### src/rtl/fme_row_load_ctrl.sv
// fme_row_load_ctrl
//   Load sequencer for one 16-lane pixel register bank in the FME datapath.
//   It loads ROWS pixel rows per block from the reference fetch stage into the
//   bank and hands each row to the interpolator with a valid/ready handshake.
//   The bank is treated as a one-deep buffer: a new row may be captured in the
//   same cycle the held row is consumed, so a block can stream at one row per
//   cycle.
//
// Parameters
//   ROWS   rows per block (2..31)
//   CNT_W  counter / row_idx width, 2**CNT_W > ROWS
//
// Ports
//   clock       rising-edge clock
//   reset       asynchronous active-low reset
//   start       begins a block (sampled only in IDLE)
//   in_valid    upstream row present on the bank inputs
//   in_ready    controller accepts the upstream row this cycle
//   reg_enable  bank enable; the bank captures its inputs at the next edge
//   out_valid   bank holds an unconsumed row
//   out_ready   interpolator consumes the bank row this cycle
//   row_idx     index of the row currently held in the bank
//   busy        high while filling a block
//   done        one-cycle pulse after the last row of the block is consumed
//   abort       (only with FME_LOAD_ABORT_EN defined) discards the current block
//
// Build option
//   FME_LOAD_ABORT_EN  adds the abort input. Without it a block ends only
//                      through the done path or reset.

module fme_row_load_ctrl #(
  parameter int ROWS  = 16,
  parameter int CNT_W = 5
) (
  input  logic             clock,
  input  logic             reset,
  input  logic             start,
  input  logic             in_valid,
  output logic             in_ready,
  output logic             reg_enable,
  output logic             out_valid,
  input  logic             out_ready,
  output logic [CNT_W-1:0] row_idx,
  output logic             busy,
`ifdef FME_LOAD_ABORT_EN
  input  logic             abort,
`endif
  output logic             done
);

  localparam logic [CNT_W-1:0] ROWS_C = CNT_W'(ROWS);
  localparam logic [CNT_W-1:0] LAST_C = CNT_W'(ROWS - 1);

  typedef enum logic [1:0] {
    IDLE = 2'd0,
    FILL = 2'd1,
    DONE = 2'd2
  } state_t;

  state_t           state, state_nxt;
  logic             full, full_nxt;
  logic [CNT_W-1:0] load_cnt, load_cnt_nxt;
  logic [CNT_W-1:0] cons_cnt, cons_cnt_nxt;
  logic [CNT_W-1:0] row_idx_nxt;
  logic             consume;

  // Counters stop at ROWS so they can never wrap inside a block.
  function automatic logic [CNT_W-1:0] sat_inc(input logic [CNT_W-1:0] v);
    return (v >= ROWS_C) ? ROWS_C : v + 1'b1;
  endfunction

  assign out_valid = full;

  always_comb begin
    state_nxt    = state;
    full_nxt     = full;
    load_cnt_nxt = load_cnt;
    cons_cnt_nxt = cons_cnt;
    row_idx_nxt  = row_idx;

    // A load is allowed while the bank is empty or is being drained this cycle.
    in_ready   = (state == FILL) && (load_cnt < ROWS_C) && (!full || out_ready);
    reg_enable = in_valid && in_ready;
    consume    = full && out_ready;
    busy       = (state == FILL);
    done       = (state == DONE);

    unique case (state)
      IDLE: begin
        if (start) begin
          state_nxt    = FILL;
          load_cnt_nxt = '0;
          cons_cnt_nxt = '0;
          row_idx_nxt  = '0;
        end
      end
      FILL: begin
        if (reg_enable) begin
          load_cnt_nxt = sat_inc(load_cnt);
          row_idx_nxt  = load_cnt;
          full_nxt     = 1'b1;
        end else if (consume) begin
          full_nxt     = 1'b0;
        end
        if (consume) begin
          cons_cnt_nxt = sat_inc(cons_cnt);
          if (cons_cnt == LAST_C) state_nxt = DONE;
        end
      end
      DONE: begin
        state_nxt = IDLE;
      end
      default: begin
        state_nxt = IDLE;
      end
    endcase

`ifdef FME_LOAD_ABORT_EN
    // Abort outranks every load, consume and done pulse of the same cycle.
    if (abort && (state != IDLE)) begin
      state_nxt    = IDLE;
      full_nxt     = 1'b0;
      load_cnt_nxt = '0;
      cons_cnt_nxt = '0;
      row_idx_nxt  = '0;
      done         = 1'b0;
    end
`endif
  end

  always_ff @(posedge clock or negedge reset) begin
    if (!reset) begin
      state    <= IDLE;
      full     <= 1'b0;
      load_cnt <= '0;
      cons_cnt <= '0;
      row_idx  <= '0;
    end else begin
      state    <= state_nxt;
      full     <= full_nxt;
      load_cnt <= load_cnt_nxt;
      cons_cnt <= cons_cnt_nxt;
      row_idx  <= row_idx_nxt;
    end
  end

endmodule

### config.mk
export PLATFORM = ihp-sg13g2
export DESIGN_NAME = fme_row_load_ctrl
export DESIGN_NICKNAME = d
export VERILOG_FILES = /design/src/rtl/fme_row_load_ctrl.sv
export SDC_FILE = /design/constraint.sdc
export NUM_CORES = 1
export LEC_CHECK = 0
export BUFFER_PORTS_ARGS = -buffer_cell sg13g2_buf_4
export CAP_MARGIN = 20
export CORE_AREA = 18 18 81 84
export CTS_CLUSTER_DIAMETER = 30
export DETAILED_ROUTE_END_ITERATION = 7
export DIE_AREA = 0 0 99 102
export GPL_TIMING_DRIVEN = 0
export PLACE_DENSITY = 0.72
export SKIP_LAST_GASP = 1
export SYNTH_ARGS = -nofsm -noshare
export SYNTH_HDL_FRONTEND = slang
export SYNTH_SLANG_ARGS = --single-unit
### constraint.sdc
create_clock -name clock -period 1.1 [get_ports clock]
set_input_delay 0.275 -clock clock [delete_from_list [all_inputs] [get_ports clock]]
set_output_delay 0.275 -clock clock [all_outputs]
set_load 0.03 [all_outputs]
==> results of run 1 <==
-- worst register-to-register path, stage by stage, from the launching register on --
cell	delay (ps)
dfrbpq_2	200
nand2b_2	120
inv_4	40
and4_1	160
buf_8	90
buf_4	100
nand2b_2	120
mux2_1	170
-- state kept, by name (all words and copies together), names as in the netlist --
name       count
row_idx        5
out_valid      1
state          2
cons_cnt       5
load_cnt       5
-- repair_timing --
action | 4_1_cts | 5_1_grt
pin swaps | 0 | 1
resized for setup | 7 | 3
setup buffers | 12 | 1
endpoints found under the setup margin | 10 | 17
-- cell families after synthesis --
kind of cell    after synthesis
compound gates               22
buf+inv                      10
flops                        18
mux                           3
simple gates                 43
-- layout make-up --
class | count | area [µm²]
Buffer | 2 | 30.8
Fill cell | 221 | 1910
Sequential cell | 18 | 885
Inverter | 7 | 43.5
Multi-Input combinational cell | 68 | 691
Clock buffer | 5 | 45.4
Clock inverter | 2 | 10.9
Timing Repair Buffer | 29 | 392
-- Yosys cell counts, drive strengths merged --
master	number	area share, %
a21o	4	3.0
a21oi	3	1.6
a22oi	3	2.0
and2	4	2.2
and3	3	2.3
and4	1	0.87
buf	3	3.3
dfrbpq	18	53
inv	7	2.6
mux2	3	3.3
nand2	10	4.4
nand2b	5	3.4
nand3	1	0.54
nand4	5	3.3
nor2	4	1.7
nor2b	2	1.1
nor3	5	2.7
nor4	1	0.65
o21ai	12	6.5
or4	2	1.7
-- report_power, final --
part | internal, mW | total (mW) | switching (mW)
sequential | 1.24 | 1.37 | 0.136
combinational | 0.448 | 0.859 | 0.411
clock | 0.0955 | 0.235 | 0.139
-- metal layers --
metal	up-vias	global-route usage [%]
Metal1	423	-
Metal2	360	11.8
Metal3	17	7.25
Metal5	-	0
Metal4	0	0
-- path summary, 6_finish.rpt --
| path | from | to | slack (ps) | cells past startpoint |
|---|---|---|---|---|
| setup reg to reg | state[1] | row_idx[0] | -10 | 7 |
| hold / removal | reset | out_valid | 270 | 1 |
| max in group asynchronous | reset | load_cnt[0] | 260 | 3 |
| hold reg to reg | row_idx[4] | row_idx[4] | 290 | 1 |
| setup / recovery | state[1] | reg_enable | -40 | 5 |
| min in group clock | row_idx[4] | row_idx[4] | 290 | 1 |
-- through the flow --
step | cells | worst slack, ps
floorplan | 96 | -7.81
global placement | 110 | -54.1
detailed placement | 113 | -56.2
CTS | 132 | -57.3
global route | 131 | -108
finish | 131 | -40.1
==> impl_metrics.json, run 1 <==
{
  "status": "complete, but fails checks",
  "violations": "negative setup slack",
  "cts-root-buf": "buf_2",
  "fin_util_pct": 52.4,
  "post-route-period-util_pct": 104,
  "cts_hold_buf": 0,
  "grt-ovfl-total": 0,
  "die-area_mm2": 0.0101,
  "worstPathCellList": "nand2b_2 > inv_4 > and4_1 > buf_8 > buf_16",
  "yosys.area_share.simple_pct": 24.8,
  "hold_viol_final": 0,
  "min_path_type": "input port to async pin",
  "wl_per_cell_um": 22.2,
  "synth_compound_area_share_pct": 13.2,
  "die_h_um": 102,
  "cts.clk_slew.worst_paths_ps": 60,
  "p_per_area_mw_per_mm2": 1170,
  "critical_path_buf_inv_count": 3,
  "drv_slew": 0,
  "ant_nets": 0,
  "syn_area_per_cell_um2": 17.4,
  "drive_gt1_share_pct": 22.1,
  "clk_path_buf_depth": 2,
  "mostFrequentLayoutCell": "dfrbpq_1",
  "nets": 136,
  "rows": 17,
  "via_count": 800,
  "grt_pass1_vias": 834,
  "metal4_length_um": 73,
  "initial_core_util_pct": 41.6,
  "gp_congestion": 0.469,
  "slowest_stage": "dfrbpq_2",
  "antenna_found_initial": 0,
  "cts.sinks": 18,
  "setup_viol": 4,
  "path_delay_family": "simple AND/OR/NAND/NOR gates",
  "cts_buffers": 5,
  "synth_comb_area_leader": "simple AND/OR/NAND/NOR gates",
  "startpoint_type": "flop",
  "area_growth_pct": 25.9,
  "crit_path_max_fanout": 3,
  "grt_usage_pct": 4.64,
  "report.power.total_mw": 2.47,
  "rsz0062_at_grt": "true",
  "worst_ep_required_time_ps": 820,
  "place.detailed.hpwl_mm": 2.10,
  "route.detailed.drc": 0,
  "clock_latency_ps": 200,
  "metal2Wirelength_mm": 1.57,
  "fmax_ghz": 0.877,
  "fp.coreArea_mm2": 0.00401,
  "ios": 15,
  "cp-end-kind": "output pin",
  "crit_type": "flop to output pin",
  "ir_drop_v": 0.00594,
  "ys_seq_elements": 18,
  "ys_types": 23,
  "netlist_area_mm2": 0.00167,
  "period_minus_slack_ps": 1140,
  "place_area_mm2": 0.00189,
  "cts.htree.levels": 2,
  "fin_hold_ws_ps": 267,
  "ys_warn_count": 1,
  "p_leak_nw": 135,
  "via_per_inst": 6.11,
  "most-common-layout-cells": "16 x dfrbpq_1, 13 x buf_1, 13 x buf_4",
  "grt_max_degree": 9,
  "worst_slack_ps": -40.1,
  "syn_inst": 96,
  "cts_tree": "done",
  "design_area_mm2": 0.00210,
  "tns_ps": -81.6,
  "cap_viol_max_count": 0,
  "highest_layer": "Metal4",
  "port_buffers": 14,
  "drtIter0Drc": 100,
  "synth_mux_area_share_pct": 3.26,
  "syn_nets": 101,
  "routed_wl_mm": 2.91,
  "worstPathArrival_ps": 870,
  "synth_seq_area_share_pct": 52.9,
  "cpPeakStageDelay_ps": 200,
  "grt_pass1_wl_mm": 4.97,
  "metal3_length_mm": 1.27,
  "drtPass1Iterations": 4,
  "tightest_slew_ps": 235,
  "n_antenna_cell": 0,
  "tap_cells": 0,
  "drv_fanout": 0,
  "fin_skew_ps": 7.60,
  "fp.dieW_um": 99,
  "synth_xor_area_share_pct": 0,
  "relSlewSlack_pct": 90.6
}
No activity file was read; power rests on OpenSTA's default activity.
==> run 2: changes to the inputs <==
- SKIP_LAST_GASP: 1 -> default
==> run 2 against run 1 <==
Compared with the run above:
- the run still ends with negative setup slack unresolved
- maximum frequency is essentially flat
- clock power barely moved
- clock-buffer cell count is the same
- critical path depth stayed put
- final area increased by 0.17%
- register-to-register slack about the same
- via count grew 0.13%
- first-iteration DRC count decreased by 22%
- core utilization is 0.090 points higher
- global-route usage stayed put
- worst hold slack improved by 2.6 ps
==> impl_metrics.json, run 2 (synthesis results as in run 1) <==
{
  "reg2reg_depth": 7,
  "design_area_mm2": 0.00210,
  "worstPathArrival_ps": 860,
  "status": "complete, but fails checks",
  "area_growth_pct": 26.1,
  "fin_util_pct": 52.4,
  "ir_drop_v": 0.00594,
  "r2r_setup_slack_ps": -10,
  "wl_per_cell_um": 22.3,
  "die_h_um": 102,
  "hold_viol_final": 0,
  "tap_cells": 0,
  "die-area_mm2": 0.0101,
  "drv_fanout": 0,
  "cap_viol_max_count": 0,
  "cts_tree": "done",
  "via_count": 801,
  "grt_pass1_wl_mm": 4.97,
  "reg_top3": "cons_cnt: 5 flops, load_cnt: 5 flops, row_idx: 5 flops",
  "drv_slew": 0,
  "tightest_slew_ps": 236,
  "period_minus_slack_ps": 1140,
  "routed_wl_mm": 2.92,
  "via_per_inst": 6.11,
  "relSlewSlack_pct": 90.6,
  "power.switching_uw": 684,
  "p_per_area_mw_per_mm2": 1170,
  "min_path_type": "input port to async pin",
  "crit_type": "flop to output pin",
  "ios": 15,
  "rsz0062_at_grt": "true",
  "setup_viol": 4,
  "cts.clk_slew.worst_paths_ps": 50,
  "n_antenna_cell": 0,
  "startpoint_type": "flop",
  "cts.sinks": 18,
  "cp-end-kind": "output pin",
  "port_buffers": 14,
  "cts.htree.levels": 2,
  "place.detailed.hpwl_mm": 2.10,
  "grt_pass1_vias": 834,
  "cts_buffers": 5,
  "gp_congestion": 0.469,
  "reg2reg_to": "row_idx[0]",
  "worst_ep_required_time_ps": 820,
  "clock_power_share_pct": 9.5,
  "nets": 136,
  "rows": 17,
  "route.detailed.drc": 0,
  "pwr-share-seq_pct": 55.7,
  "sw_frac_of_total_pct": 27.7,
  "place_area_mm2": 0.00189,
  "drive_gt1_share_pct": 23.7,
  "mostFrequentLayoutCell": "dfrbpq_1",
  "ant_nets": 0,
  "grt_max_degree": 9,
  "clock_latency_ps": 190,
  "grt_usage_pct": 4.64,
  "seq_area_um2": 885,
  "post-route-period-util_pct": 104,
  "fmax_ghz": 0.877,
  "antenna_found_initial": 0,
  "p_leak_nw": 135,
  "n_fill_cell": 221,
  "crit_path_max_fanout": 3,
  "pwr-share-comb_pct": 34.9,
  "initial_core_util_pct": 41.6,
  "fin_hold_ws_ps": 269,
  "most-common-layout-cells": "16 x dfrbpq_1, 13 x buf_4, 12 x o21ai_1",
  "violations": "negative setup slack",
  "cts_hold_buf": 0,
  "fp.dieW_um": 99,
  "clk_path_buf_depth": 2,
  "fin_skew_ps": 5.44,
  "r2r_start": "state[1]",
  "worst_slack_ps": -39.9,
  "p_int_mw": 1.78,
  "drtPass1Iterations": 4,
  "multi_input_area_um2": 691,
  "cts-root-buf": "buf_2",
  "drtIter0Drc": 78,
  "fp.coreArea_mm2": 0.00401,
  "grt-ovfl-total": 0
}
## run 2: area by class of cell
cell class,instances,share of cell area (%)
sequential,18,42.1
multi-input combinational,68,32.9
timing repair buffer,29,18.8
clock buffer,5,2.16
inverter,7,2.07
buffer,2,1.47
clock inverter,2,0.518
## run 2: worst max path at each step
stage                   from     endpoint  slack (ps)
floorplan           state[0]   row_idx[0]          -8
global placement    state[0]   row_idx[0]         -50
detailed placement  state[0]  cons_cnt[4]         -60
CTS                 state[0]   reg_enable         -60
global route        state[1]   reg_enable        -110
finish              state[1]   reg_enable         -40
## run 2: stage by stage
step                worst slack, ps  std cells  power [mW]  TNS (ps)
floorplan                     -7.81         96        1.88     -15.6
global placement              -54.1        110        2.12      -127
detailed placement            -56.2        113        2.14      -212
CTS                           -57.3        132        2.46      -123
global route                   -109        131        2.62      -589
finish                        -39.9        131        2.47     -80.7
## run 2: timing repair
action	4_1_cts	5_1_grt
setup endpoints to repair	10	17
hold endpoints to repair	0	0
setup buffers	12	1
pin swaps	0	1
resized for setup	7	5
## run 2: metal layers
metal	share of wire (%)	wire length, µm	vias to the layer above	GRT usage [%]
Metal1	-	-	423	-
Metal2	54	1580	363	11.8
Metal3	43	1260	15	7.25
Metal4	2.5	73	0	0
Metal5	0	0	-	0
## run 2: power by group through the flow
stage / Sequential, mW / Combinational [mW] / Clock, mW
floorplan: 1.43 / 0.453 / 0
global placement: 1.37 / 0.745 / 0
detailed placement: 1.38 / 0.767 / 0
CTS: 1.37 / 0.849 / 0.245
global route: 1.39 / 0.947 / 0.278
finish: 1.37 / 0.860 / 0.233
## run 2: worst max-delay path: stages (launching register included)
cell and delay, ps:
dfrbpq_2 200, nand2b_2 120, inv_4 40, and4_1 160
buf_8 90, buf_16 70
==> run 3: changes to the inputs <==
- CAP_MARGIN: 20 -> 10
- PLACE_DENSITY: 0.72 -> 0.7
- clock period: 1.1 -> 1.3 ns (I/O delays scaled with it)
==> run 3 against run 2 <==
Compared with the run above:
- the run now ends clean
- clock-buffer cell count is the same
- via count grew 3.2%
- sequential share of layout area grew 2.1 points
- non-clock buffer count shrank 3
- sequential cell count is the same
- global-route usage shrank 0.13 points
- largest cell class unchanged
- largest power group unchanged
- highest routed layer unchanged
==> impl_metrics.json, run 3 (synthesis results as in run 1) <==
{
  "drtIter0Drc": 56,
  "area_growth_pct": 20.2,
  "startpoint_type": "flop",
  "initial_core_util_pct": 41.6,
  "port_buffers": 14,
  "grt_pass1_wl_mm": 4.86,
  "crit_top_cell": "buf_8",
  "mostFrequentLayoutCell": "dfrbpq_1",
  "n_antenna_cell": 0,
  "die_h_um": 102,
  "cts_buffers": 5,
  "worstPathCellList": "nand2b_2 > inv_4 > buf_8 > and4_1 > buf_8",
  "tns_ps": 0,
  "cts_tree": "done",
  "via_count": 827,
  "drv_slew": 0,
  "dpl.cell_count": 113,
  "tightest_slew_ps": 235,
  "grt_usage_pct": 4.52,
  "worst_ep_required_time_ps": 980,
  "drive_gt1_share_pct": 20.3,
  "status": "complete, no violations",
  "hold_end": "row_idx[4]",
  "setup_viol": 0,
  "relSlewSlack_pct": 90.6,
  "hold_start": "row_idx[4]",
  "report.power.total_mw": 2.01,
  "crit_path_max_fanout": 7,
  "antenna_found_initial": 0,
  "fin_skew_ps": 7.20,
  "r2r_setup_slack_ps": 90,
  "hold_viol_final": 0,
  "post-route-period-util_pct": 94.7,
  "cts.clk_slew.worst_paths_ps": 60,
  "clock_latency_ps": 190,
  "worstPathArrival_ps": 910,
  "min_path_type": "flop to flop",
  "grt_max_degree": 9,
  "r2r_start": "state[1]",
  "p_leak_nw": 137,
  "grt_pass1_vias": 817,
  "cts.htree.levels": 2,
  "cap_viol_max_count": 0,
  "period_minus_slack_ps": 1230,
  "grt-ovfl-total": 0,
  "design_area_mm2": 0.00200,
  "most-common-layout-cells": "16 x dfrbpq_1, 13 x buf_4, 12 x o21ai_1, 12 x buf_1, 10 x nand2_1",
  "reg2reg_to": "row_idx[0]",
  "routed_wl_mm": 2.91,
  "gp_congestion": 0.470,
  "hold-path-cell-count": 1,
  "via_per_inst": 6.46,
  "cp-end-kind": "output pin",
  "final_cells": 128,
  "ant_nets": 0,
  "ir_drop_v": 0.00504,
  "route.detailed.drc": 0,
  "drtPass1Iterations": 4,
  "drv_fanout": 0,
  "cts_hold_buf": 0,
  "nets": 133,
  "cpPeakStageDelay_ps": 200,
  "crit_type": "flop to output pin",
  "reg2reg_depth": 7,
  "path_delay_family": "simple AND/OR/NAND/NOR gates",
  "wl_per_cell_um": 22.7,
  "cts-root-buf": "buf_2",
  "p_per_area_mw_per_mm2": 1000,
  "fmax_ghz": 0.813,
  "clk_path_buf_depth": 2,
  "tap_cells": 0,
  "n_fill_cell": 235,
  "place.detailed.hpwl_mm": 2.10,
  "fp.dieW_um": 99,
  "critical_path_buf_inv_count": 3,
  "rows": 17,
  "slowest_stage": "dfrbpq_2",
  "die-area_mm2": 0.0101,
  "fp.coreArea_mm2": 0.00401,
  "place_area_mm2": 0.00189,
  "reg_top3": "cons_cnt: 5 flops, load_cnt: 5 flops, row_idx: 5 flops",
  "ios": 15,
  "cts.sinks": 18
}
[run 3: changes by cell type in the layout (fill, tap and decap cells not counted), sizes merged]
cell  change
buf       -3
[run 3: per-layer routing]
layer	GRT usage [%]	wire (µm)	vias to the layer above
Metal5	0	0	-
Metal4	0	94	0
Metal3	7.32	1340	19
Metal2	11.1	1470	394
Metal1	-	-	414
[run 3: repair_timing]
action,in CTS,in global routing
cloned,0,0
endpoints found under the hold margin,0,0
setup buffers,9,3
pin swaps,1,0
setup endpoints to repair,5,8
gates resized for setup,4,2
[run 3: layout make-up]
class / instances / area, µm² / share of cell area [%]
clock inverters: 2 / 10.9 / 0.543
clock buffers: 5 / 45.4 / 2.26
plain buffers: 1 / 7.26 / 0.362
inverters: 7 / 43.5 / 2.17
flip-flops and latches: 18 / 885 / 44.2
repair buffers: 27 / 325 / 16.2
multi-input cells: 68 / 688 / 34.3
[run 3: power breakdown]
part / switching [mW] / internal (mW)
logic: 0.334 / 0.315
clock network: 0.124 / 0.0810
registers: 0.116 / 1.04
total: 0.574 / 1.44
[run 3: worst max-delay path by stage]
stage                     slack (ps)       from  cells after the start          to
after detailed placement         -30   state[0]                      7  reg_enable
after CTS                          1   state[0]                      7  reg_enable
after floorplan                  180   state[0]                      7  row_idx[0]
final                             70   state[1]                      5  reg_enable
after global placement           120  out_ready                      5  reg_enable
after global routing              -3   state[1]                      5  reg_enable
[run 3: metrics by stage]
| stage | utilization [%] | setup slack, ps | hold WS (ps) |
|---|---|---|---|
| 2_1_floorplan | - | 185 | 268 |
| 3_3_place_gp | 46.7 | 116 | 267 |
| 3_5_place_dp | 47.2 | -28.7 | 272 |
| 4_1_cts | 50.9 | 1.28 | 287 |
| 5_1_grt | 50.0 | -3.13 | 289 |
| 6_report | 50.0 | 69.4 | 281 |
